This design was run with a modified .lib file in place of the original IHP SG13G2 PDK's. Gate delays, capacitances and power were changed (see the excerpt below), so these are not the results of the original IHP SG13G2. The PDK's .lef, .gds and wire RC files are unchanged.

**config.mk**
```make
export PLATFORM = ihp-sg13g2
export DESIGN_NAME = crc_stream_ctrl_flat
export DESIGN_NICKNAME = d
export VERILOG_FILES = /design/src/rtl/crc_stream_ctrl_if.sv /design/src/rtl/crc_stream_ctrl.sv /design/src/flat_wrapper.sv
export SDC_FILE = /design/constraint.sdc
export NUM_CORES = 1
export LEC_CHECK = 0
export CORE_MARGIN = 17
export CORE_UTILIZATION = 45
export DETAILED_ROUTE_END_ITERATION = 12
export DONT_BUFFER_PORTS = 1
export LIB_FILES = /design/modified/sg13g2_stdcell_typ_1p20V_25C.lib
export PLACE_DENSITY = 0.61
export SLEW_MARGIN = 20
export SYNTH_ARGS = -nofsm -noshare
export SYNTH_HDL_FRONTEND = slang
export SYNTH_SLANG_ARGS = --single-unit
export TNS_END_PERCENT = 50
```
**constraint.sdc**
```tcl
create_clock -name clk -period 8.4 [get_ports clk]
set_input_delay 0.84 -clock clk [delete_from_list [all_inputs] [get_ports clk]]
set_output_delay 0.84 -clock clk [all_outputs]
set_load 0.01 [all_outputs]
```
**src/rtl/crc_stream_ctrl_if.sv**
```systemverilog
// crc_stream_ctrl_if: byte-source handshake plus CRC engine register port.
// The master side is the sequencer; the slave side is the source and engine.
interface crc_stream_ctrl_if;
    logic        s_valid;
    logic [7:0]  s_data;
    logic        s_ready;
    logic        crc_cs;
    logic [1:0]  crc_rs;
    logic [3:0]  crc_wrl;
    logic [31:0] crc_d;
    logic [31:0] crc_q;

    modport master (
        input  s_valid, s_data, crc_q,
        output s_ready, crc_cs, crc_rs, crc_wrl, crc_d
    );

    modport slave (
        output s_valid, s_data, crc_q,
        input  s_ready, crc_cs, crc_rs, crc_wrl, crc_d
    );
endinterface

```
**src/rtl/crc_stream_ctrl.sv**
```systemverilog
// crc_stream_ctrl: streams LEN source bytes into the CRC engine and reads back.
// Define CRC_STREAM_WORD_EN to pack up to four bytes per engine write.
module crc_stream_ctrl #(
    parameter int LEN_W = 16
) (
    input  logic              clk,
    input  logic              reset,
    input  logic              start,
    input  logic [31:0]       cfg_poly,
    input  logic [31:0]       cfg_init,
    input  logic [31:0]       cfg_xorout,
    input  logic [LEN_W-1:0]  cfg_len,
    input  logic              cfg_refin,
    input  logic              cfg_refout,
    crc_stream_ctrl_if.master bus,
    output logic              busy,
    output logic              done,
    output logic [31:0]       result
);

    typedef enum logic [2:0] {
        S_IDLE,
        S_POLY,
        S_INIT,
        S_FETCH,
        S_WRITE,
        S_WAIT,
        S_READ,
        S_DONE
    } state_t;

    state_t           state;
    state_t           state_nx;
    logic [31:0]      poly_r;
    logic [31:0]      init_r;
    logic [31:0]      xorout_r;
    logic [31:0]      word_r;
    logic             refin_r;
    logic             refout_r;
    logic [LEN_W-1:0] remain;
    logic [1:0]       idx;
    logic [2:0]       grp;
    logic [3:0]       lanes;
    logic             grp_full;

    // Bytes packed into the next engine write, chosen from what is still owed.
    always_comb begin
        grp = 3'd1;
`ifdef CRC_STREAM_WORD_EN
        if (remain >= LEN_W'(4)) begin
            grp = 3'd4;
        end else if (remain >= LEN_W'(2)) begin
            grp = 3'd2;
        end
`endif
    end

    assign lanes    = 4'((5'd1 << grp) - 5'd1);
    assign grp_full = (({1'b0, idx} + 3'd1) == grp);

    // State register.
    always_ff @(posedge clk or posedge reset) begin
        if (reset) begin
            state <= S_IDLE;
        end else begin
            state <= state_nx;
        end
    end

    // Job config capture, byte packing, remaining count and result capture.
    always_ff @(posedge clk or posedge reset) begin
        if (reset) begin
            poly_r   <= '0;
            init_r   <= '0;
            xorout_r <= '0;
            refin_r  <= 1'b0;
            refout_r <= 1'b0;
            remain   <= '0;
            idx      <= '0;
            word_r   <= '0;
            result   <= '0;
        end else begin
            case (state)
                S_IDLE: begin
                    if (start) begin
                        poly_r   <= cfg_poly;
                        init_r   <= cfg_init;
                        xorout_r <= cfg_xorout;
                        refin_r  <= cfg_refin;
                        refout_r <= cfg_refout;
                        remain   <= cfg_len;
                        idx      <= '0;
                        word_r   <= '0;
                    end
                end
                S_FETCH: begin
                    if (bus.s_valid) begin
                        word_r[{idx, 3'b000} +: 8] <= bus.s_data;
                        idx <= idx + 2'd1;
                    end
                end
                S_WRITE: begin
                    remain <= remain - LEN_W'(grp);
                    idx    <= '0;
                    word_r <= '0;
                end
                S_READ: begin
                    result <= bus.crc_q ^ xorout_r;
                end
                default: begin
                end
            endcase
        end
    end

    // Next state and engine port drive; engine is only written in POLY/INIT/WRITE.
    always_comb begin
        state_nx    = state;
        bus.s_ready = 1'b0;
        bus.crc_cs  = 1'b0;
        bus.crc_rs  = 2'b00;
        bus.crc_wrl = 4'b0000;
        bus.crc_d   = '0;
        done        = 1'b0;
        busy        = (state != S_IDLE);
        case (state)
            S_IDLE: begin
                if (start) begin
                    state_nx = S_POLY;
                end
            end
            S_POLY: begin
                bus.crc_cs  = 1'b1;
                bus.crc_rs  = 2'b01;
                bus.crc_wrl = 4'b1111;
                bus.crc_d   = poly_r;
                state_nx    = S_INIT;
            end
            S_INIT: begin
                bus.crc_cs  = 1'b1;
                bus.crc_rs  = 2'b00;
                bus.crc_wrl = 4'b1111;
                bus.crc_d   = init_r;
                state_nx    = (remain == '0) ? S_READ : S_FETCH;
            end
            S_FETCH: begin
                bus.s_ready = 1'b1;
                bus.crc_rs  = 2'b01;
                if (bus.s_valid && grp_full) begin
                    state_nx = S_WRITE;
                end
            end
            S_WRITE: begin
                bus.crc_cs  = 1'b1;
                bus.crc_rs  = refin_r ? 2'b11 : 2'b10;
                bus.crc_wrl = lanes;
                bus.crc_d   = word_r;
                state_nx    = S_WAIT;
            end
            S_WAIT: begin
                bus.crc_rs = 2'b01;
                if (bus.crc_q[0]) begin
                    state_nx = (remain == '0) ? S_READ : S_FETCH;
                end
            end
            S_READ: begin
                bus.crc_rs = refout_r ? 2'b10 : 2'b00;
                state_nx   = S_DONE;
            end
            S_DONE: begin
                done     = 1'b1;
                state_nx = S_IDLE;
            end
            default: begin
                state_nx = S_IDLE;
            end
        endcase
    end

endmodule
```
**src/flat_wrapper.sv**
```systemverilog
// flat-port wrapper written by rule: the top's interface ports become plain ports
module crc_stream_ctrl_flat 
#(
    parameter int LEN_W = 16
)
  (clk, reset, start, cfg_poly, cfg_init, cfg_xorout, cfg_len, cfg_refin, cfg_refout, busy, done, result, bus_s_valid, bus_s_data, bus_crc_q, bus_s_ready, bus_crc_cs, bus_crc_rs, bus_crc_wrl, bus_crc_d);
  crc_stream_ctrl_if bus_i ();
  input  logic clk;
  input  logic reset;
  input  logic start;
  input  logic [31:0] cfg_poly;
  input  logic [31:0] cfg_init;
  input  logic [31:0] cfg_xorout;
  input  logic [LEN_W-1:0] cfg_len;
  input  logic cfg_refin;
  input  logic cfg_refout;
  output logic busy;
  output logic done;
  output logic [31:0] result;
  input wire logic [$bits(bus_i.s_valid)-1:0] bus_s_valid;
  input wire logic [$bits(bus_i.s_data)-1:0] bus_s_data;
  input wire logic [$bits(bus_i.crc_q)-1:0] bus_crc_q;
  output wire logic [$bits(bus_i.s_ready)-1:0] bus_s_ready;
  output wire logic [$bits(bus_i.crc_cs)-1:0] bus_crc_cs;
  output wire logic [$bits(bus_i.crc_rs)-1:0] bus_crc_rs;
  output wire logic [$bits(bus_i.crc_wrl)-1:0] bus_crc_wrl;
  output wire logic [$bits(bus_i.crc_d)-1:0] bus_crc_d;
  assign bus_i.s_valid = bus_s_valid;
  assign bus_i.s_data = bus_s_data;
  assign bus_i.crc_q = bus_crc_q;
  assign bus_s_ready = bus_i.s_ready;
  assign bus_crc_cs = bus_i.crc_cs;
  assign bus_crc_rs = bus_i.crc_rs;
  assign bus_crc_wrl = bus_i.crc_wrl;
  assign bus_crc_d = bus_i.crc_d;
  crc_stream_ctrl #(.LEN_W(LEN_W)) u_core (.clk(clk), .reset(reset), .start(start), .cfg_poly(cfg_poly), .cfg_init(cfg_init), .cfg_xorout(cfg_xorout), .cfg_len(cfg_len), .cfg_refin(cfg_refin), .cfg_refout(cfg_refout), .bus(bus_i), .busy(busy), .done(done), .result(result));
endmodule
```
**ihp-sg13g2_excerpts/config.mk**
```make
# From ihp-sg13g2/config.mk (excerpt)
# A value set with ?= is a default, which the design's own settings replace.
export DONT_USE_CELLS += \
sg13g2_lgcp_1 \
sg13g2_sighold \
sg13g2_slgcp_1 \
sg13g2_dfrbp_2
export IO_PLACER_V ?= Metal2
export IO_PLACER_H ?= Metal3
export MIN_ROUTING_LAYER    ?= Metal2
export MAX_ROUTING_LAYER    ?= Metal5
```
**ihp-sg13g2_excerpts/tech.lef**
```lef
# From ihp-sg13g2/lef/sg13g2_tech.lef (excerpt)
LAYER Metal2
  TYPE ROUTING ;
  DIRECTION VERTICAL ;
  PITCH 0.48 ;
  WIDTH 0.20 ;
END Metal2
LAYER Metal3
  TYPE ROUTING ;
  DIRECTION HORIZONTAL ;
  PITCH 0.42 ;
  WIDTH 0.20 ;
END Metal3
LAYER Metal4
  TYPE ROUTING ;
  DIRECTION VERTICAL ;
  PITCH 0.48 ;
  WIDTH 0.20 ;
END Metal4
LAYER Metal5
  TYPE ROUTING ;
  DIRECTION HORIZONTAL ;
  PITCH 0.42 ;
  WIDTH 0.20 ;
END Metal5
# From ihp-sg13g2/lef/sg13g2_stdcell.lef (excerpt)
SITE CoreSite
  CLASS CORE ;
  SIZE 0.48 BY 3.78 ;
END CoreSite
```
**ihp-sg13g2_excerpts/setRC.tcl**
```tcl
# From ihp-sg13g2/setRC.tcl (excerpt)
# kohm/um and pF/um, for estimates until the routed wires are extracted.
set_layer_rc -layer Metal2 -resistance 2.53519E-03 -capacitance 1.69121E-04
set_layer_rc -layer Metal3 -resistance 1.54329E-03 -capacitance 1.82832E-04
set_layer_rc -layer Metal4 -resistance 6.31424E-04 -capacitance 1.66454E-04
set_layer_rc -layer Metal5 -resistance 6.84051E-04 -capacitance 8.57431E-05
set_wire_rc -signal -resistance 2.07259E-03 -capacitance 1.73072E-04
set_wire_rc -clock -resistance 2.48603E-03 -capacitance 1.44812E-04
```
**ihp-sg13g2_excerpts/modified/cells.lib**
```liberty
/* modified .lib: these are not the original PDK's values */
/* An excerpt, not the whole library; the values are the modified ones that the flow read. Cells:
   for some kinds of gate, the type with the most instances after synthesis (run 1). Some cells of
   the worst setup path after layout (run 1) are included. Delay tables are given for some arcs of
   that path, cut to the rows and columns near its slews and loads. Where several tables fit an
   arc's edges, the slowest sets its delay; tables that set no delay on this path are left out. The
   other tables are samples, cut to their first index points. Other cells, attributes and tables are
   omitted. */
/* /design/modified/sg13g2_stdcell_typ_1p20V_25C.lib (modified) */
library (sg13g2_stdcell_typ_1p20V_25C) {
  delay_model : table_lookup;
  capacitive_load_unit (1,pf);
  leakage_power_unit : "1pW";
  time_unit : "1ns";
  voltage_unit : "1V";
  nom_voltage : 1.2;
  power_lut_template (POWER_7x7ds1) {
    variable_1 : input_transition_time;
    variable_2 : total_output_net_capacitance;
  }
  lu_table_template (TIMING_DELAY_7x7ds1) {
    variable_1 : input_net_transition;
    variable_2 : total_output_net_capacitance;
  }
  power_lut_template (passive_POWER_7x1ds1) {
    variable_1 : input_transition_time;
  }
  cell (sg13g2_a22oi_1) {
    area : 10.8486;
    cell_leakage_power : 84.7077;
    pin (Y) {
      direction : "output";
      function : "!((A1*A2)+(B1*B2))";
      timing () {
        related_pin : "A2";
        timing_sense : negative_unate;
        timing_type : combinational;
        when : "(A1 * B1)";
        cell_fall (TIMING_DELAY_7x7ds1) {
          index_1 ("0.174, 0.3294, 0.6408");
          index_2 ("0.001, 0.0234, 0.039");
          values ( \
            "0.0832517, 0.179209, 0.235463", \
            "0.107904, 0.224577, 0.287257", \
            "0.142322, 0.29626, 0.372314" \
          );
        }
      }
    }
    pin (A1) {
      direction : "input";
      capacitance : 0.00381744;
    }
    pin (A2) {
      direction : "input";
      capacitance : 0.0038077;
    }
    pin (B1) {
      direction : "input";
      capacitance : 0.00373658;
    }
    pin (B2) {
      direction : "input";
      capacitance : 0.00370893;
    }
  }
  cell (sg13g2_and2_1) {
    area : 9.072;
    cell_leakage_power : 118.345;
    pin (X) {
      direction : "output";
      function : "(A*B)";
      timing () {
        related_pin : "A";
        timing_sense : positive_unate;
        timing_type : combinational;
        cell_rise (TIMING_DELAY_7x7ds1) {
          index_1 ("0.0186, 0.0966, 0.174");
          index_2 ("0.001, 0.0234, 0.039");
          values ( \
            "0.0769051, 0.156695, 0.207391", \
            "0.114245, 0.195164, 0.245772", \
            "0.138749, 0.220626, 0.271496" \
          );
        }
      }
    }
    pin (A) {
      direction : "input";
      capacitance : 0.00269511;
    }
    pin (B) {
      direction : "input";
      capacitance : 0.00268829;
    }
  }
  cell (sg13g2_buf_1) {
    area : 7.2576;
    cell_leakage_power : 98.1821;
    pin (X) {
      direction : "output";
      function : "A";
      timing () {
        related_pin : "A";
        timing_sense : positive_unate;
        timing_type : combinational;
        cell_rise (TIMING_DELAY_7x7ds1) {
          index_1 ("0.0186, 0.0966, 0.174, 0.3294, 0.6408");
          index_2 ("0.001, 0.0234, 0.039, 0.0648, 0.108");
          values ( \
            "0.0462218, 0.107243, 0.147769, 0.214662, 0.326401", \
            "0.0771661, 0.138782, 0.179374, 0.246162, 0.358072", \
            "0.0965228, 0.158824, 0.199339, 0.266239, 0.378", \
            "0.123604, 0.188515, 0.228953, 0.295551, 0.407181", \
            "0.160012, 0.231577, 0.271669, 0.338182, 0.449397" \
          );
        }
      }
    }
    pin (A) {
      direction : "input";
      capacitance : 0.00269343;
    }
  }
  cell (sg13g2_dfrbpq_1) {
    area : 48.9888;
    cell_leakage_power : 469.675;
    pin (Q) {
      direction : "output";
      function : "IQ";
      timing () {
        related_pin : "CLK";
        timing_sense : non_unate;
        timing_type : rising_edge;
        cell_rise (TIMING_DELAY_7x7ds1) {
          index_1 ("0.0186, 0.0966, 0.174");
          index_2 ("0.0234, 0.039");
          values ( \
            "0.319041, 0.381416", \
            "0.373971, 0.436513", \
            "0.41076, 0.473286" \
          );
        }
      }
    }
    pin (CLK) {
      direction : "input";
      capacitance : 0.00340671;
      internal_power () {
        rise_power (passive_POWER_7x1ds1) {
          index_1 ("0.0186, 0.0966, 0.174");
          values ( \
            "0.0164597, 0.0158841, 0.0159235" \
          );
        }
      }
    }
    pin (D) {
      direction : "input";
      capacitance : 0.00174613;
    }
    pin (RESET_B) {
      direction : "input";
      capacitance : 0.00625659;
    }
    ff (IQ,IQN) {
      clear : "RESET_B'";
      clocked_on : "CLK";
      next_state : "D";
    }
  }
  cell (sg13g2_inv_1) {
    area : 5.4432;
    cell_leakage_power : 51.0326;
    pin (Y) {
      direction : "output";
      function : "!(A)";
      timing () {
        related_pin : "A";
        timing_sense : negative_unate;
        timing_type : combinational;
        cell_rise (TIMING_DELAY_7x7ds1) {
          index_1 ("0.0186, 0.0966");
          index_2 ("0.001, 0.0234, 0.039");
          values ( \
            "0.0316696, 0.130741, 0.197331", \
            "0.0613434, 0.196164, 0.265407" \
          );
        }
      }
    }
    pin (A) {
      direction : "input";
      capacitance : 0.00321154;
    }
  }
  cell (sg13g2_mux2_1) {
    area : 18.144;
    cell_leakage_power : 115.779;
    pin (X) {
      direction : "output";
      function : "(!S*A0)+(S*A1)";
      timing () {
        related_pin : "A0";
        timing_sense : positive_unate;
        timing_type : combinational;
        cell_rise (TIMING_DELAY_7x7ds1) {
          index_1 ("0.0186, 0.0966, 0.174");
          index_2 ("0.001, 0.0234");
          values ( \
            "0.108867, 0.206182", \
            "0.157805, 0.255578", \
            "0.191107, 0.290111" \
          );
        }
      }
      internal_power () {
        related_pin : "S";
        rise_power (POWER_7x7ds1) {
          index_1 ("0.0186, 0.0966");
          index_2 ("0.001, 0.0234");
          values ( \
            "0.0146136, 0.0152264", \
            "0.0144665, 0.0150482" \
          );
        }
      }
    }
    pin (A0) {
      direction : "input";
      capacitance : 0.00258591;
    }
    pin (A1) {
      direction : "input";
      capacitance : 0.00268269;
    }
    pin (S) {
      direction : "input";
      capacitance : 0.00469679;
    }
  }
  cell (sg13g2_nand2_1) {
    area : 7.2576;
    cell_leakage_power : 47.9349;
    pin (Y) {
      direction : "output";
      function : "!(A*B)";
      timing () {
        related_pin : "A";
        timing_sense : negative_unate;
        timing_type : combinational;
        cell_rise (TIMING_DELAY_7x7ds1) {
          index_1 ("0.0186, 0.0966");
          index_2 ("0.001, 0.0234");
          values ( \
            "0.0263529, 0.100758", \
            "0.0506985, 0.150235" \
          );
        }
      }
    }
    pin (A) {
      direction : "input";
      capacitance : 0.00265506;
    }
    pin (B) {
      direction : "input";
      capacitance : 0.00273987;
    }
  }
  cell (sg13g2_nor2_1) {
    area : 7.2576;
    cell_leakage_power : 38.1448;
    pin (Y) {
      direction : "output";
      function : "!(A+B)";
    }
    pin (A) {
      direction : "input";
      capacitance : 0.0031319;
    }
    pin (B) {
      direction : "input";
      capacitance : 0.00300663;
    }
  }
  cell (sg13g2_nor2b_1) {
    area : 9.072;
    pin (Y) {
      direction : "output";
      function : "!(A+!B_N)";
      timing () {
        related_pin : "B_N";
        timing_sense : positive_unate;
        timing_type : combinational;
        cell_rise (TIMING_DELAY_7x7ds1) {
          index_1 ("0.0966, 0.174");
          index_2 ("0.0234, 0.039");
          values ( \
            "0.308081, 0.425173", \
            "0.336344, 0.453393" \
          );
        }
      }
    }
    pin (A) {
      direction : "input";
      capacitance : 0.00301118;
    }
    pin (B_N) {
      direction : "input";
      capacitance : 0.00233391;
    }
  }
  cell (sg13g2_o21ai_1) {
    area : 9.072;
    cell_leakage_power : 93.7136;
    pin (Y) {
      direction : "output";
      function : "!((A1+A2)*B1)";
      timing () {
        related_pin : "A2";
        timing_sense : negative_unate;
        timing_type : combinational;
        cell_rise (TIMING_DELAY_7x7ds1) {
          index_1 ("0.0186, 0.0966");
          index_2 ("0.001, 0.0234, 0.039");
          values ( \
            "0.0660867, 0.244491, 0.365822", \
            "0.0993241, 0.284751, 0.406479" \
          );
        }
      }
      internal_power () {
        related_pin : "B1";
        rise_power (POWER_7x7ds1) {
          index_1 ("0.0186, 0.0966");
          index_2 ("0.001, 0.0234");
          values ( \
            "0.00214041, 0.00278949", \
            "0.00194658, 0.00249118" \
          );
        }
      }
    }
    pin (A1) {
      direction : "input";
      capacitance : 0.00313554;
    }
    pin (A2) {
      direction : "input";
      capacitance : 0.00310676;
    }
    pin (B1) {
      direction : "input";
      capacitance : 0.00298496;
    }
  }
  cell (sg13g2_or2_1) {
    area : 9.072;
    cell_leakage_power : 67.788;
    pin (X) {
      direction : "output";
      function : "(A+B)";
      timing () {
        related_pin : "A";
        timing_sense : positive_unate;
        timing_type : combinational;
        cell_rise (TIMING_DELAY_7x7ds1) {
          index_1 ("0.0186, 0.0966, 0.174");
          index_2 ("0.001, 0.0234");
          values ( \
            "0.05073, 0.110107", \
            "0.0841774, 0.144025", \
            "0.105747, 0.166378" \
          );
        }
      }
    }
    pin (A) {
      direction : "input";
      capacitance : 0.00301187;
    }
    pin (B) {
      direction : "input";
      capacitance : 0.00280249;
    }
  }
  cell (sg13g2_xnor2_1) {
    area : 14.5152;
    cell_leakage_power : 91.5405;
    pin (Y) {
      direction : "output";
      function : "!(A^B)";
      timing () {
        related_pin : "A";
        timing_sense : non_unate;
        timing_type : combinational;
        cell_rise (TIMING_DELAY_7x7ds1) {
          index_1 ("0.0186, 0.0966, 0.174");
          index_2 ("0.001, 0.0234");
          values ( \
            "0.0636434, 0.218106", \
            "0.0958672, 0.255742", \
            "0.115885, 0.288249" \
          );
        }
      }
    }
    pin (A) {
      direction : "input";
      capacitance : 0.00562179;
    }
    pin (B) {
      direction : "input";
      capacitance : 0.00508831;
    }
  }
}
```
Results with the modified .lib:
After elaboration in Yosys (flattened, before gate mapping)
Index checks and enable logic that the tools add are counted.
{"block": "word_totals", "inputBits": 158, "output_inout_bits": 74, "word_cells": 64, "ff_bits": 183}
{"block": "op_classes", "reduce_logical": 13, "eq_ne": 12, "addsub": 4, "muxes": 22, "bitwise": 1, "n_shift": 2}
{"cell": "case mux 32 bit (3 select lines)", "n": 2}
{"cell": "2-to-1 mux 32 bit", "n": 2}
{"cell": "bitwise mux 32 bit", "n": 1}
{"cell": "case mux 16 bit (2 select lines)", "n": 1}
{"cell": "variable shift 8 x 7 -> 32 bit, first input constant", "n": 1}
{"cell": "indexed part select 8 x 7 -> 32 bit", "n": 1}
{"cell": "bitwise XOR 32 bit", "n": 1}
{"cell": "case mux 3 bit (8 select lines)", "n": 1}
{"cell": "zero test 16 bit", "n": 1}
{"cell": "2-to-1 mux 16 bit", "n": 1}
{"cell": "subtractor 16 x 1 -> 16 bit, second input constant", "n": 1}
{"cell": "equality test 3 bit, second input constant", "n": 4}
{"cell": "2-to-1 mux 3 bit", "n": 4}
{"cell": "case mux 2 bit (3 select lines)", "n": 2}
{"cell": "case mux 4 bit (2 select lines)", "n": 1}
{"cell": "negator 5 -> 7 bit", "n": 1}
{"cell": "equality test 3 x 1 -> 1 bit, second input constant", "n": 2}
{"cell": "equality test 3 x 2 -> 1 bit, second input constant", "n": 2}
{"cell": "2-to-1 mux 2 bit", "n": 3}
{"cell": "inequality test 2 bit, second input constant", "n": 3}
{"cell": "AND reduction 3 bit", "n": 2}
{"cell": "nonzero test 3 bit", "n": 2}
{"cell": "OR reduction 3 bit", "n": 2}
{"cell": "2-to-1 mux 1 bit", "n": 4}
{"cell": "8 further kinds", "n": 9}

Logic depth before layout (Yosys ltp)
Gate-level depths: netlist (run 1).
{"block": "depth", "depth_word": 5, "mapped_depth": 9, "depth_no_buf": 5}

Worst setup path before layout (run 1)
Ideal clock, no wire load.
{"block": "synth_path", "path_type": "reg-to-output", "from": "reg u_core.state[0]", "to": "out bus_crc_wrl[2]", "n_path_buf": 3, "path_stages_with_launch": 7, "required_ns": 7.560, "setup_slack_ns": 6.514, "arrival_time_ns": 1.046, "path_cell_list": "dfrbpq_1 > buf_4 > buf_1 > nor2b_1 > nor2_1 > nor2_1 > buf_1"}
{"block": "synth_via", "elab_chain_cells": 3, "elab_cells_between_ends": 5, "cone_classes": "eq/ne: 3; mux: 1; reduce/logical: 1"}
{"item": "start, declared", "line": "crc_stream_ctrl.sv:32", "rtl": "state_t state;"}
{"item": "start signal, assigned", "line": "crc_stream_ctrl.sv:66", "rtl": "state <= state_nx;"}
{"item": "equality test 3 x 1 -> 1 bit / equality test 3 x 2 -> 1 bit (equally long branches)", "line": "crc_stream_ctrl.sv:126", "rtl": "case (state)"}
{"item": "OR reduction 2 bit (no line)"}
{"item": "case mux 4 bit (2 select lines) *", "line": "crc_stream_ctrl.sv:126"}
{"item": "end, declared", "line": "flat_wrapper.sv:26", "rtl": "output wire logic [$bits(bus_i.crc_wrl)-1:0] bus_crc_wrl;"}
Mark *: on every way between the ends. The rest lies on a longest branch, timed or not.

Worst setup path in the final report (run 1)
{"block": "layout_path", "from": "reg u_core.state[1]", "to": "out bus_crc_d[23]"}
{"block": "layout_via", "elab_chain_cells": 2, "elab_cells_between_ends": 4, "cone_classes": "eq/ne: 3; mux: 1"}
{"item": "equality test 3 bit, or another cell as far along", "line": "crc_stream_ctrl.sv:126"}
{"item": "case mux 32 bit (3 select lines) *", "line": "crc_stream_ctrl.sv:126"}
{"item": "end, declared", "line": "flat_wrapper.sv:27", "rtl": "output wire logic [$bits(bus_i.crc_d)-1:0] bus_crc_d;"}
Marked as above.

Cells and area after synthesis (run 1), for the excerpt's cell types
{"cell": "dfrbpq_1", "n": 183, "area_um2": 8965.0}
{"cell": "o21ai_1", "n": 113, "area_um2": 1025.1}
{"cell": "nand2_1", "n": 100, "area_um2": 725.8}
{"cell": "mux2_1", "n": 98, "area_um2": 1778.1}
{"cell": "a22oi_1", "n": 43, "area_um2": 466.5}
{"cell": "buf_1", "n": 34, "area_um2": 246.8}
{"cell": "inv_1", "n": 33, "area_um2": 179.6}
{"cell": "xnor2_1", "n": 32, "area_um2": 464.5}
{"cell": "nor2_1", "n": 24, "area_um2": 174.2}
{"cell": "and2_1", "n": 7, "area_um2": 63.5}
{"cell": "or2_1", "n": 6, "area_um2": 54.4}
{"cell": "nor2b_1", "n": 5, "area_um2": 45.4}
{"cell": "types not in the excerpt (19)", "n": 94, "area_um2": 1117.7}
{"cell": "all cells", "n": 772, "area_um2": 15306.5}

Slew, load and delay along the final worst setup path (run 1)
Loads are pin plus wire capacitance. Wire resistance can move a delay away from a plain table lookup.
{"block": "layout_launch", "path_type": "reg-to-output", "launch_clk_at_ns": 0.3629}
{"cell": "dfrbpq_1", "arc": "CLK to Q", "edge_in_out": "rise to rise", "input_wire_delay_ns": 0.0000, "input_transition_ns": 0.0270, "load_pF": 0.0252, "arc_delay_ns": 0.3319, "out_arrival_ns": 0.6949}
{"cell": "buf_1", "arc": "A to X", "edge_in_out": "rise to rise", "input_wire_delay_ns": 0.0001, "input_transition_ns": 0.1555, "load_pF": 0.0255, "arc_delay_ns": 0.1594, "out_arrival_ns": 0.8543}
{"cell": "nor2b_1", "arc": "B_N to Y", "edge_in_out": "rise to rise", "input_wire_delay_ns": 0.0002, "input_transition_ns": 0.1030, "load_pF": 0.0371, "arc_delay_ns": 0.4130, "out_arrival_ns": 1.2675}
{"cell": "buf_1", "arc": "A to X", "edge_in_out": "rise to rise", "input_wire_delay_ns": 0.0005, "input_transition_ns": 0.4100, "load_pF": 0.0529, "arc_delay_ns": 0.2750, "out_arrival_ns": 1.5430}
{"cell": "buf_1", "arc": "A to X", "edge_in_out": "rise to rise", "input_wire_delay_ns": 0.0017, "input_transition_ns": 0.2056, "load_pF": 0.0466, "arc_delay_ns": 0.2248, "out_arrival_ns": 1.7694}
{"cell": "a22oi_1", "arc": "A2 to Y", "edge_in_out": "rise to fall", "input_wire_delay_ns": 0.0002, "input_transition_ns": 0.1812, "load_pF": 0.0060, "arc_delay_ns": 0.1062, "out_arrival_ns": 1.8758}
{"cell": "o21ai_1", "arc": "A2 to Y", "edge_in_out": "fall to rise", "input_wire_delay_ns": 0.0001, "input_transition_ns": 0.0654, "load_pF": 0.0163, "arc_delay_ns": 0.2106, "out_arrival_ns": 2.0865}
{"block": "layout_capture", "arrival_time_ns": 2.0868, "required_ns": 7.5600, "setup_slack_ns": 5.4732}

Results with the modified .lib:
==> results.ini, run 1 <==
[run_status]
status=finished with violations
violations=fanout limit

[route]
vias_per_cell=6.85
drt-total-wl_mm=32.5
drt.antenna.violating_nets=0
vias=5934
drt-metal2-wl_mm=16.7
firstDrtPassIters=4
wl_metal4_um=583
drtIter0Drc=300
drc=0
highest_layer=Metal4
routedWlPerCell_um=37.5
wl_metal3_mm=15.1

[cts]
clock_latency_ps=380
htree_levels=5
cts-resized-gates=0
path_clk_slew_ps=30
clock_sinks=183
numCtsBuffers=49
cts_setup_buffers=0
cts_hold_buffers=0
root_buffer=buf_8
cts_buffer_depth=3
cts_tree=built

[timing]
fmax_mhz=342
whs_ps=405
setup_ws_ps=5470
post-route-period-util_pct=34.8
fin_crit_ps=2930
skew_ps=17.2
hold_violations=0
rsz0062_at_grt=false
final_max_slew_viol_count=0
max_slew.worst_pin.slew_ps=434
slew_headroom_pct=82.7
fin_setup_tns_ps=0
finalSetupViolations=0
drv_fanout=1

[floorplanning]
dieArea_um2=47700
tap_cells=0
core_um2=33400
die_w_um=218
rows=48
initial_core_util_pct=45.9
io_pins=232
die_h_um=218

[yosys]
synthSimpleGateAreaFrac_pct=10.5
syn_nets=930
synth_xor_area_share_pct=3.13
synth.yosys.seq_area_share_pct=58.6
ys.warnings.count=1
syn_inst=772
synthMuxAreaShare_pct=11.6
synth_comb_area_leader=multiplexers
synth_compound_area_share_pct=11.1
synth-seq-cells=183
synth_cell_types=31
ys.flop_type=dfrbpq_1
avgSynthCellArea_um2=19.8
synth_area_um2=15300

[placed_design]
io_buffers=0
hpwlAfterDp_mm=25.7
pre_cts_slack_ps=5780
gp_congestion=0.562

[global_routing]
grt_max_degree=17
grt_use_total_pct=8.99
antenna_found_initial=0
grt_pass1_vias=6296
grt_first_pass_wirelength_mm=48.1
grt_overflow_total=0

[cells_and_area]
syn_to_final_growth_pct=10.6
final_common_cell=dfrbpq_1
ff_latch_area_um2=8960
fin_util_pct=50.8
fill_cells=1833
multi_input_area_um2=5560
final_nets=1017
drive_gt1_share_pct=6.58
layout_common_cells=dfrbpq_1 (183), o21ai_1 (113), nand2_1 (100), mux2_1 (98), buf_1 (92)
diodes=0

[critical_path]
crit_required_ps=7560
worstSetupStartpointType=register
crit_fanout=8
cp.arrival_ps=2090
end_kind=output port
critPathKind=register to output port

[job]
maxCapViolations=0

[power]
peakVddDrop_mv=2.84
p_leak_nw=670
power_density_nw_per_um2=293

[min_path]
holdCritPathClass=register to register

[where the power goes]
part / internal (mW) / switching [mW] / total [mW]
Combinational: 0.542 / 0.431 / 0.974
Sequential: 2.57 / 0.181 / 2.75
Clock: 0.916 / 0.313 / 1.23
[cell usage after synthesis, types with 2 or more instances]
cell | n | area, um^2
dfrbpq_1 | 183 | 8960
o21ai_1 | 113 | 1030
nand2_1 | 100 | 726
mux2_1 | 98 | 1780
a22oi_1 | 43 | 466
buf_1 | 34 | 247
inv_1 | 33 | 180
xnor2_1 | 32 | 464
nor2_1 | 24 | 174
nand3_1 | 20 | 181
nor3_1 | 14 | 127
buf_2 | 9 | 81.6
buf_8 | 9 | 212
and2_1 | 7 | 63.5
a21oi_1 | 6 | 54.4
or2_1 | 6 | 54.4
nor2b_1 | 5 | 45.4
a21o_1 | 4 | 50.8
a221oi_1 | 4 | 58.1
buf_4 | 4 | 58.1
nand2b_1 | 4 | 36.3
nor2_2 | 4 | 43.5
a21oi_2 | 3 | 43.5
nor4_1 | 3 | 32.7
and3_1 | 2 | 25.4
nand3b_1 | 2 | 25.4
or4_1 | 2 | 29.0
[final cells by class]
| type | instances | area share, % |
|---|---|---|
| Multi-Input combinational cell | 500 | 32.9 |
| Timing Repair Buffer | 92 | 3.94 |
| Clock buffer | 49 | 8.88 |
| Sequential cell | 183 | 53.0 |
| Inverter | 33 | 1.06 |
| Clock inverter | 9 | 0.289 |
[logic make-up after synthesis]
family | Yosys count
multiplexers | 98
AND/OR/NAND/NOR | 196
buffers and inverters | 89
AO/OA/AOI/OAI | 173
XOR/XNOR | 33
flip-flops | 183
[critical path: stages, from the launching register on]
cell      delay, ps
dfrbpq_1        330
buf_1           160
nor2b_1         410
buf_1           270
buf_1           220
a22oi_1         110
o21ai_1         210
[stage by stage]
stage	cells	total power, mW	instance area [um^2]
after global placement	808	3.71	15400
after CTS	866	4.98	16900
after detailed placement	808	3.74	15400
after global routing	866	5.13	16900
final	866	4.96	16900
after floorplan	772	3.62	15300
[state kept, by name (all words and copies together), names as in the netlist]
signal / count
u_core.init_r: 32
u_core.poly_r: 32
u_core.result: 32
u_core.word_r: 32
u_core.xorout_r: 32
u_core.remain: 16
u_core.state: 3
u_core.idx: 2
u_core.refin_r: 1
u_core.refout_r: 1
[per-layer routing]
metal	track usage, %	vias to the layer above
Metal2	21.8	2818
Metal1	-	3000
Metal5	0	-
Metal3	14.9	116
Metal4	0.00922	0
[final timing paths]
check,slack (ps),end,from,cells after the start
min in group asynchronous,1060,u_core.result[7]$_DFFE_PP0P_,reset,2
hold / removal,410,u_core.remain[7]$_DFFE_PP0P_,u_core.remain[7]$_DFFE_PP0P_,2
setup / recovery,5470,bus_crc_d[23],u_core.state[1]$_DFFE_PP0P_,6
setup reg to reg,5960,u_core.poly_r[19]$_DFFE_PP0P_,u_core.state[2]$_DFFE_PP0P_,11
hold reg to reg,410,u_core.remain[7]$_DFFE_PP0P_,u_core.remain[7]$_DFFE_PP0P_,2
max in group asynchronous,6460,u_core.word_r[12]$_DFFE_PP0P_,reset,5
(Power assumes the default switching activity.)
==> inputs of run 2 (changes only) <==
PLACE_DENSITY = 0.64   (was 0.61)
clock period = 2.4 ns   (was 8.4 ns; I/O delays follow)
Results with the modified .lib:
==> results.ini, run 2 (synthesis results as in run 1) <==
[run_status]
status=finished with violations
violations=fanout limit

[cells_and_area]
drive_gt1_share_pct=7.83  ; +1.3 points
syn_to_final_growth_pct=12.1
fin_util_pct=51.5  ; +0.70 points
ff_latch_area_um2=8960  ; unchanged
final_cell_area_um2=17200  ; +1.4%
multi_input_area_um2=5560  ; unchanged
final_nets=1032  ; +1.5%
fill_cells=1836  ; +0.16%
diodes=0  ; unchanged
final_common_cell=dfrbpq_1
layout_common_cells=dfrbpq_1 (183), o21ai_1 (113), nand2_1 (100), mux2_1 (98), buf_1 (91)

[floorplanning]
die_h_um=218  ; unchanged
rows=48  ; unchanged
dieArea_um2=47700  ; unchanged
die_w_um=218  ; unchanged
core_um2=33400  ; unchanged
io_pins=232  ; unchanged
tap_cells=0  ; unchanged
initial_core_util_pct=45.9  ; unchanged

[timing]
fin_setup_tns_ps=0  ; unchanged
fin_crit_ps=2190
max_slew.worst_pin.slew_ps=495  ; +61.2 ps
drv_fanout=1  ; unchanged
fmax_mhz=458
rsz0062_at_grt=false
post-route-period-util_pct=91.1
final_max_slew_viol_count=0  ; unchanged
hold_violations=0  ; unchanged
finalSetupViolations=0  ; unchanged
slew_headroom_pct=80.2  ; -2.4 points
skew_ps=8.49  ; -8.68 ps

[global_routing]
grt_use_total_pct=9.07  ; +0.085 points
antenna_found_initial=0  ; unchanged
grt_overflow_total=0  ; unchanged
grt_pass1_vias=6440  ; +2.3%
grt_first_pass_wirelength_mm=49.0  ; +1.7%
grt_max_degree=17  ; unchanged

[route]
wl_metal3_mm=15.0  ; -0.75%
wl_metal4_um=667  ; +14%
drc=0  ; unchanged
drtIter0Drc=317  ; +5.7%
drt-total-wl_mm=33.1  ; +2.0%
firstDrtPassIters=4  ; unchanged
drt.antenna.violating_nets=0  ; unchanged
highest_layer=Metal4
routedWlPerCell_um=37.6  ; +0.24%
vias_per_cell=6.91  ; +0.80%
vias=6085  ; +2.5%
drt-metal2-wl_mm=17.4  ; +4.0%

[critical_path]
critical_path.cell_chain=buf_1 -> inv_2 -> nor2_1 -> buf_1 -> buf_1 -> a22oi_1 -> o21ai_1
cpMostUsedCell=buf_1
worstRegToRegCells=6  ; -5
cp.arrival_ps=1950  ; -140 ps
crit_required_ps=2160  ; -5400 ps
worstSetupStartpointType=register
crit_fanout=8  ; unchanged
critPathKind=register to output port
end_kind=output port
slowest_stage=dfrbpq_1
cpPeakStageDelay_ps=310  ; -100 ps

[cts]
path_clk_slew_ps=30  ; about the same
root_buffer=buf_8
clock_latency_ps=370  ; about the same
numCtsBuffers=49  ; unchanged
cts_buffer_depth=3  ; unchanged
cts_tree=built
htree_levels=5  ; unchanged
clock_sinks=183  ; unchanged

[min_path]
holdCritPathClass=primary input to register
worst_hold_path.num_cells=2  ; unchanged

[power]
power_density_nw_per_um2=1020  ; +250%
peakVddDrop_mv=9.92  ; +250%
p_leak_nw=665  ; -0.75%
power.total_mw=17.5  ; +250%

[job]
maxCapViolations=0  ; unchanged

[placed_design]
io_buffers=0  ; unchanged
gp_congestion=0.517  ; -8.1%
dpl_cell_area_um2=15500  ; +0.86%
hpwlAfterDp_mm=25.8  ; +0.34%

run 2: cell types whose count changed in the layout (fill, tap and decap cells not counted), sizes merged:
cell	previous run	this run
buf	141	150
dlygate4sd3	0	6
run 2: final timing paths:
check	start	end	slack, ps
max reg2reg	u_core.state[1]$_DFFE_PP0P_	u_core.poly_r[15]$_DFFE_PP0P_	460
min reg2reg	u_core.remain[9]$_DFFE_PP0P_	u_core.remain[9]$_DFFE_PP0P_	400
max	u_core.state[2]$_DFFE_PP0P_	bus_crc_d[23]	210
min	bus_s_data[0]	u_core.word_r[16]$_DFFE_PP0P_	20
max in group asynchronous	reset	u_core.remain[4]$_DFFE_PP0P_	1420
min in group asynchronous	reset	u_core.result[6]$_DFFE_PP0P_	130
run 2: cell type report:
class                           instances  area share, %
Sequential cell                       183           52.2
Clock buffer                           49           8.76
Multi-Input combinational cell        500           32.4
Timing Repair Buffer                  107           5.20
Inverter                               33           1.09
Clock inverter                          9          0.285
run 2: per-layer routing:
layer / vias to the layer above / GRT usage [%]
Metal5: - / 0
Metal4: 0 / 0.221
Metal2: 2955 / 22.1
Metal1: 3027 / -
Metal3: 103 / 14.8
run 2: timing repair:
| action | 4_1_cts | 5_1_grt |
|---|---|---|
| resized for setup | 0 | 1 |
| endpoints found under the hold margin | 6 | 1 |
| endpoints found under the setup margin | 0 | 15 |
| hold buffers | 5 | 1 |
| setup buffers | 0 | 0 |
run 2: metrics by stage:
step	hold slack, ps	instances	setup slack, ps
2_1_floorplan	366	772	232
3_3_place_gp	379	817	548
3_5_place_dp	382	817	461
4_1_cts	0.837	880	98.4
5_1_grt	6.75	881	23.7
6_report	16.0	881	214
run 2: critical path: cells and delay by family (launching register included):
family                 cells  cell delay [ps]
AND/OR/NAND/NOR            1              110
flip-flops                 1              310
AO/OA/AOI/OAI              2              340
buffers and inverters      4              830
run 2: power breakdown:
part | switching, mW | total, mW | internal (mW)
registers | 0.638 | 9.65 | 9.01
clock network | 1.11 | 4.31 | 3.20
logic | 1.54 | 3.53 | 1.99
total | 3.28 | 17.5 | 14.2
==> inputs of run 3 (changes only) <==
ABC_AREA = 1   (was default)
Results with the modified .lib:
==> results.ini, run 3 <==
[timing]
final_max_slew_viol_count=0  ; unchanged
skew_ps=11.0  ; +2.54 ps
fin_crit_ps=2170  ; -14.4 ps
fin_setup_tns_ps=0  ; unchanged
drv_fanout=1  ; unchanged
hold_violations=0  ; unchanged
fmax_mhz=461  ; +0.66%
slew_headroom_pct=82.7  ; +2.4 points
post-route-period-util_pct=90.5  ; -0.60 points
max_slew.worst_pin.slew_ps=435  ; -60.9 ps
finalSetupViolations=0  ; unchanged
whs_ps=14.7  ; -1.28 ps
setup_ws_ps=229  ; +14.4 ps
rsz0062_at_grt=false

[run_status]
violations=fanout limit
status=finished with violations

[floorplanning]
die_w_um=218  ; -0.33%
dieArea_um2=47400  ; -0.65%
rows=48  ; unchanged
tap_cells=0  ; unchanged
core_um2=33300  ; -0.26%
io_pins=232  ; unchanged
die_h_um=218  ; -0.33%
initial_core_util_pct=45.7  ; -0.23 points

[route]
routedWlPerCell_um=33.6  ; -11%
vias_per_cell=6.19  ; -10%
firstDrtPassIters=4  ; unchanged
wl_metal4_um=250  ; -63%
vias=5789  ; -4.9%
drtIter0Drc=202  ; -36%
drt-total-wl_mm=31.4  ; -5.1%
drt-metal2-wl_mm=16.0  ; -8.1%
drc=0  ; unchanged
drt.antenna.violating_nets=0  ; unchanged
wl_metal3_mm=15.2  ; +0.99%

[power]
power_density_nw_per_um2=978  ; -4.0%
internal-power_mw=13.9  ; -2.2%
power.total_mw=17.0  ; -2.9%
p_leak_nw=659  ; -0.91%
peakVddDrop_mv=11.5  ; +16%
power_frac_comb_pct=18.5  ; -1.7 points
p_sw_share_pct=18.2  ; -0.57 points
clockPowerShare_pct=25.5  ; +0.8 points
power.switching_mw=3.09  ; -5.9%
power_frac_seq_pct=56.0  ; +0.8 points

[placed_design]
place_inst=867  ; +6.1%
gp_congestion=0.537  ; +3.9%
dpl_cell_area_um2=15600  ; +0.81%
io_buffers=0  ; unchanged
hpwlAfterDp_mm=24.8  ; -4.0%
pre_cts_slack_ps=349  ; -112 ps

[critical_path]
critPathKind=register to output port
crit_required_ps=2160  ; about the same
critical_path.cell_chain=nor2_1 -> inv_1 -> nor2_2 -> buf_2 -> buf_1 -> nand2_1 -> nand3_1
cp_num_buf_inv=3  ; -1
cpPeakStageDelay_ps=290  ; -20 ps
crit_fanout=8  ; unchanged
worstSetupStartpointType=register
crit_family=simple AND/OR/NAND/NOR gates
cp.arrival_ps=1930  ; -20 ps
end_kind=output port
slowest_stage=dfrbpq_1
path_depth=7  ; unchanged
worstRegToRegCells=7  ; +1

[cells_and_area]
finalNonFillerCells=935  ; +6.1%
drive_gt1_share_pct=8.66  ; +0.83 points
fin_util_pct=52.2  ; +0.71 points
syn_to_final_growth_pct=14.2
layout_common_cells=dfrbpq_1 (183), nand2_1 (122), mux2_1 (97), buf_1 (91), inv_1 (68)
final_common_cell=dfrbpq_1
diodes=0  ; unchanged
final_cell_area_um2=17400  ; +1.1%
final_nets=1086  ; +5.2%

[min_path]
holdCritPathClass=primary input to register
worst_hold_path.num_cells=2  ; unchanged

[global_routing]
top_usage_layer=Metal2
grt_overflow_total=0  ; unchanged
use_metal4_pct=0.0371  ; -0.18 points
grt_use_total_pct=8.72  ; -0.35 points
grt_max_degree=17  ; unchanged
grt_use_metal2_pct=20.4  ; -1.7 points
grt_first_pass_wirelength_mm=46.2  ; -5.6%
antenna_found_initial=0  ; unchanged
gr-usage-metal3_pct=15.0  ; +0.25 points
grt_pass1_vias=6167  ; -4.2%

[yosys]
syn_inst=809  ; +4.8%
avgSynthCellArea_um2=18.8  ; -5.3%
synth_top_area_share_pct=59.0  ; +0.45 points
synth-seq-cells=183  ; unchanged
synth.area.top_cells=dfrbpq_1 (59%), mux2_1 (12%), nand2_1 (5.8%), a21oi_1 (3.8%), o21ai_1 (3.5%)
ys.flop_type=dfrbpq_1
ys.warnings.count=1  ; unchanged
synth_area_um2=15200  ; -0.77%
syn_nets=967  ; +4.0%
yosysTopAreaCell=dfrbpq_1
synth.yosys.seq_area_share_pct=59.0  ; +0.45 points
yosysMostFrequentCell=dfrbpq_1
synth_cell_types=26  ; -16%
synth_common_cells=dfrbpq_1 (183), nand2_1 (122), mux2_1 (97)

[cts]
cts_tree=built
htree_levels=5  ; unchanged
cts_buffer_depth=3  ; unchanged
numCtsBuffers=49  ; unchanged
path_clk_slew_ps=30  ; about the same
clock_sinks=183  ; unchanged
cts_setup_buffers=0  ; unchanged
root_buffer=buf_8
clock_latency_ps=370  ; about the same

[job]
maxCapViolations=0  ; unchanged

[run 3: cell count changes in the layout (fill, tap and decap cells not counted), moves of 10 or more]
cell | before | now
nand2_1 | 100 | 122
a21oi_1 | 6 | 63
nor3_1 | 14 | 4
inv_1 | 40 | 68
a22oi_1 | 43 | 0
nor2_1 | 24 | 53
o21ai_1 | 113 | 59
nand3_1 | 20 | 44
nand4_1 | 0 | 18
[run 3: layout make-up]
class | instances | area, um^2
multi-input cells | 515 | 5500
repair buffers | 112 | 938
clock buffers | 49 | 1500
inverters | 67 | 401
fillers | 1792 | 15900
flip-flops and latches | 183 | 8960
clock inverters | 9 | 49.0
[run 3: power groups by stage]
| stage | combinational (mW) | clock (mW) | sequential, mW |
|---|---|---|---|
| 2_1_floorplan | 2.55 | 0 | 9.40 |
| 3_3_place_gp | 3.09 | 0 | 9.56 |
| 4_1_cts | 3.16 | 4.35 | 9.53 |
| 3_5_place_dp | 3.12 | 0 | 9.58 |
| 5_1_grt | 3.44 | 4.50 | 9.62 |
| 6_report | 3.14 | 4.32 | 9.51 |
[run 3: kinds of logic (layout without fill, tap and decap cells)]
logic type	Yosys count	count (layout)	share of synthesized area, %
DFF	183	183	59.0
AOI/OAI and AO/OA	125	125	7.54
buffers and inverters	111	237	4.81
muxes	97	97	11.6
and+or+nand+nor	260	260	13.9
xor gates and xnor gates	33	33	3.15
[run 3: timing repair]
item	in CTS	in global routing
hold buffers	6	4
endpoints found under the setup margin	0	19
endpoints found under the hold margin	8	6
gates resized for setup	0	1
[run 3: path summary, 6_finish.rpt]
check	start	to	slack, ps
setup / recovery	u_core.state[0]$_DFFE_PP0P_	bus_crc_d[3]	230
hold reg to reg	u_core.remain[14]$_DFFE_PP0P_	u_core.remain[14]$_DFFE_PP0P_	420
hold / removal	bus_s_data[0]	u_core.word_r[16]$_DFFE_PP0P_	10
min in group asynchronous	reset	u_core.init_r[14]$_DFFE_PP0P_	290
max in group asynchronous	reset	u_core.xorout_r[16]$_DFFE_PP0P_	1500
setup reg to reg	u_core.state[0]$_DFFE_PP0P_	u_core.word_r[11]$_DFFE_PP0P_	270
[run 3: routing by layer]
layer	share of wire [%]	up-vias
Metal2	51	2647
Metal5	0	-
Metal4	0.80	0
Metal1	-	3089
Metal3	48	53
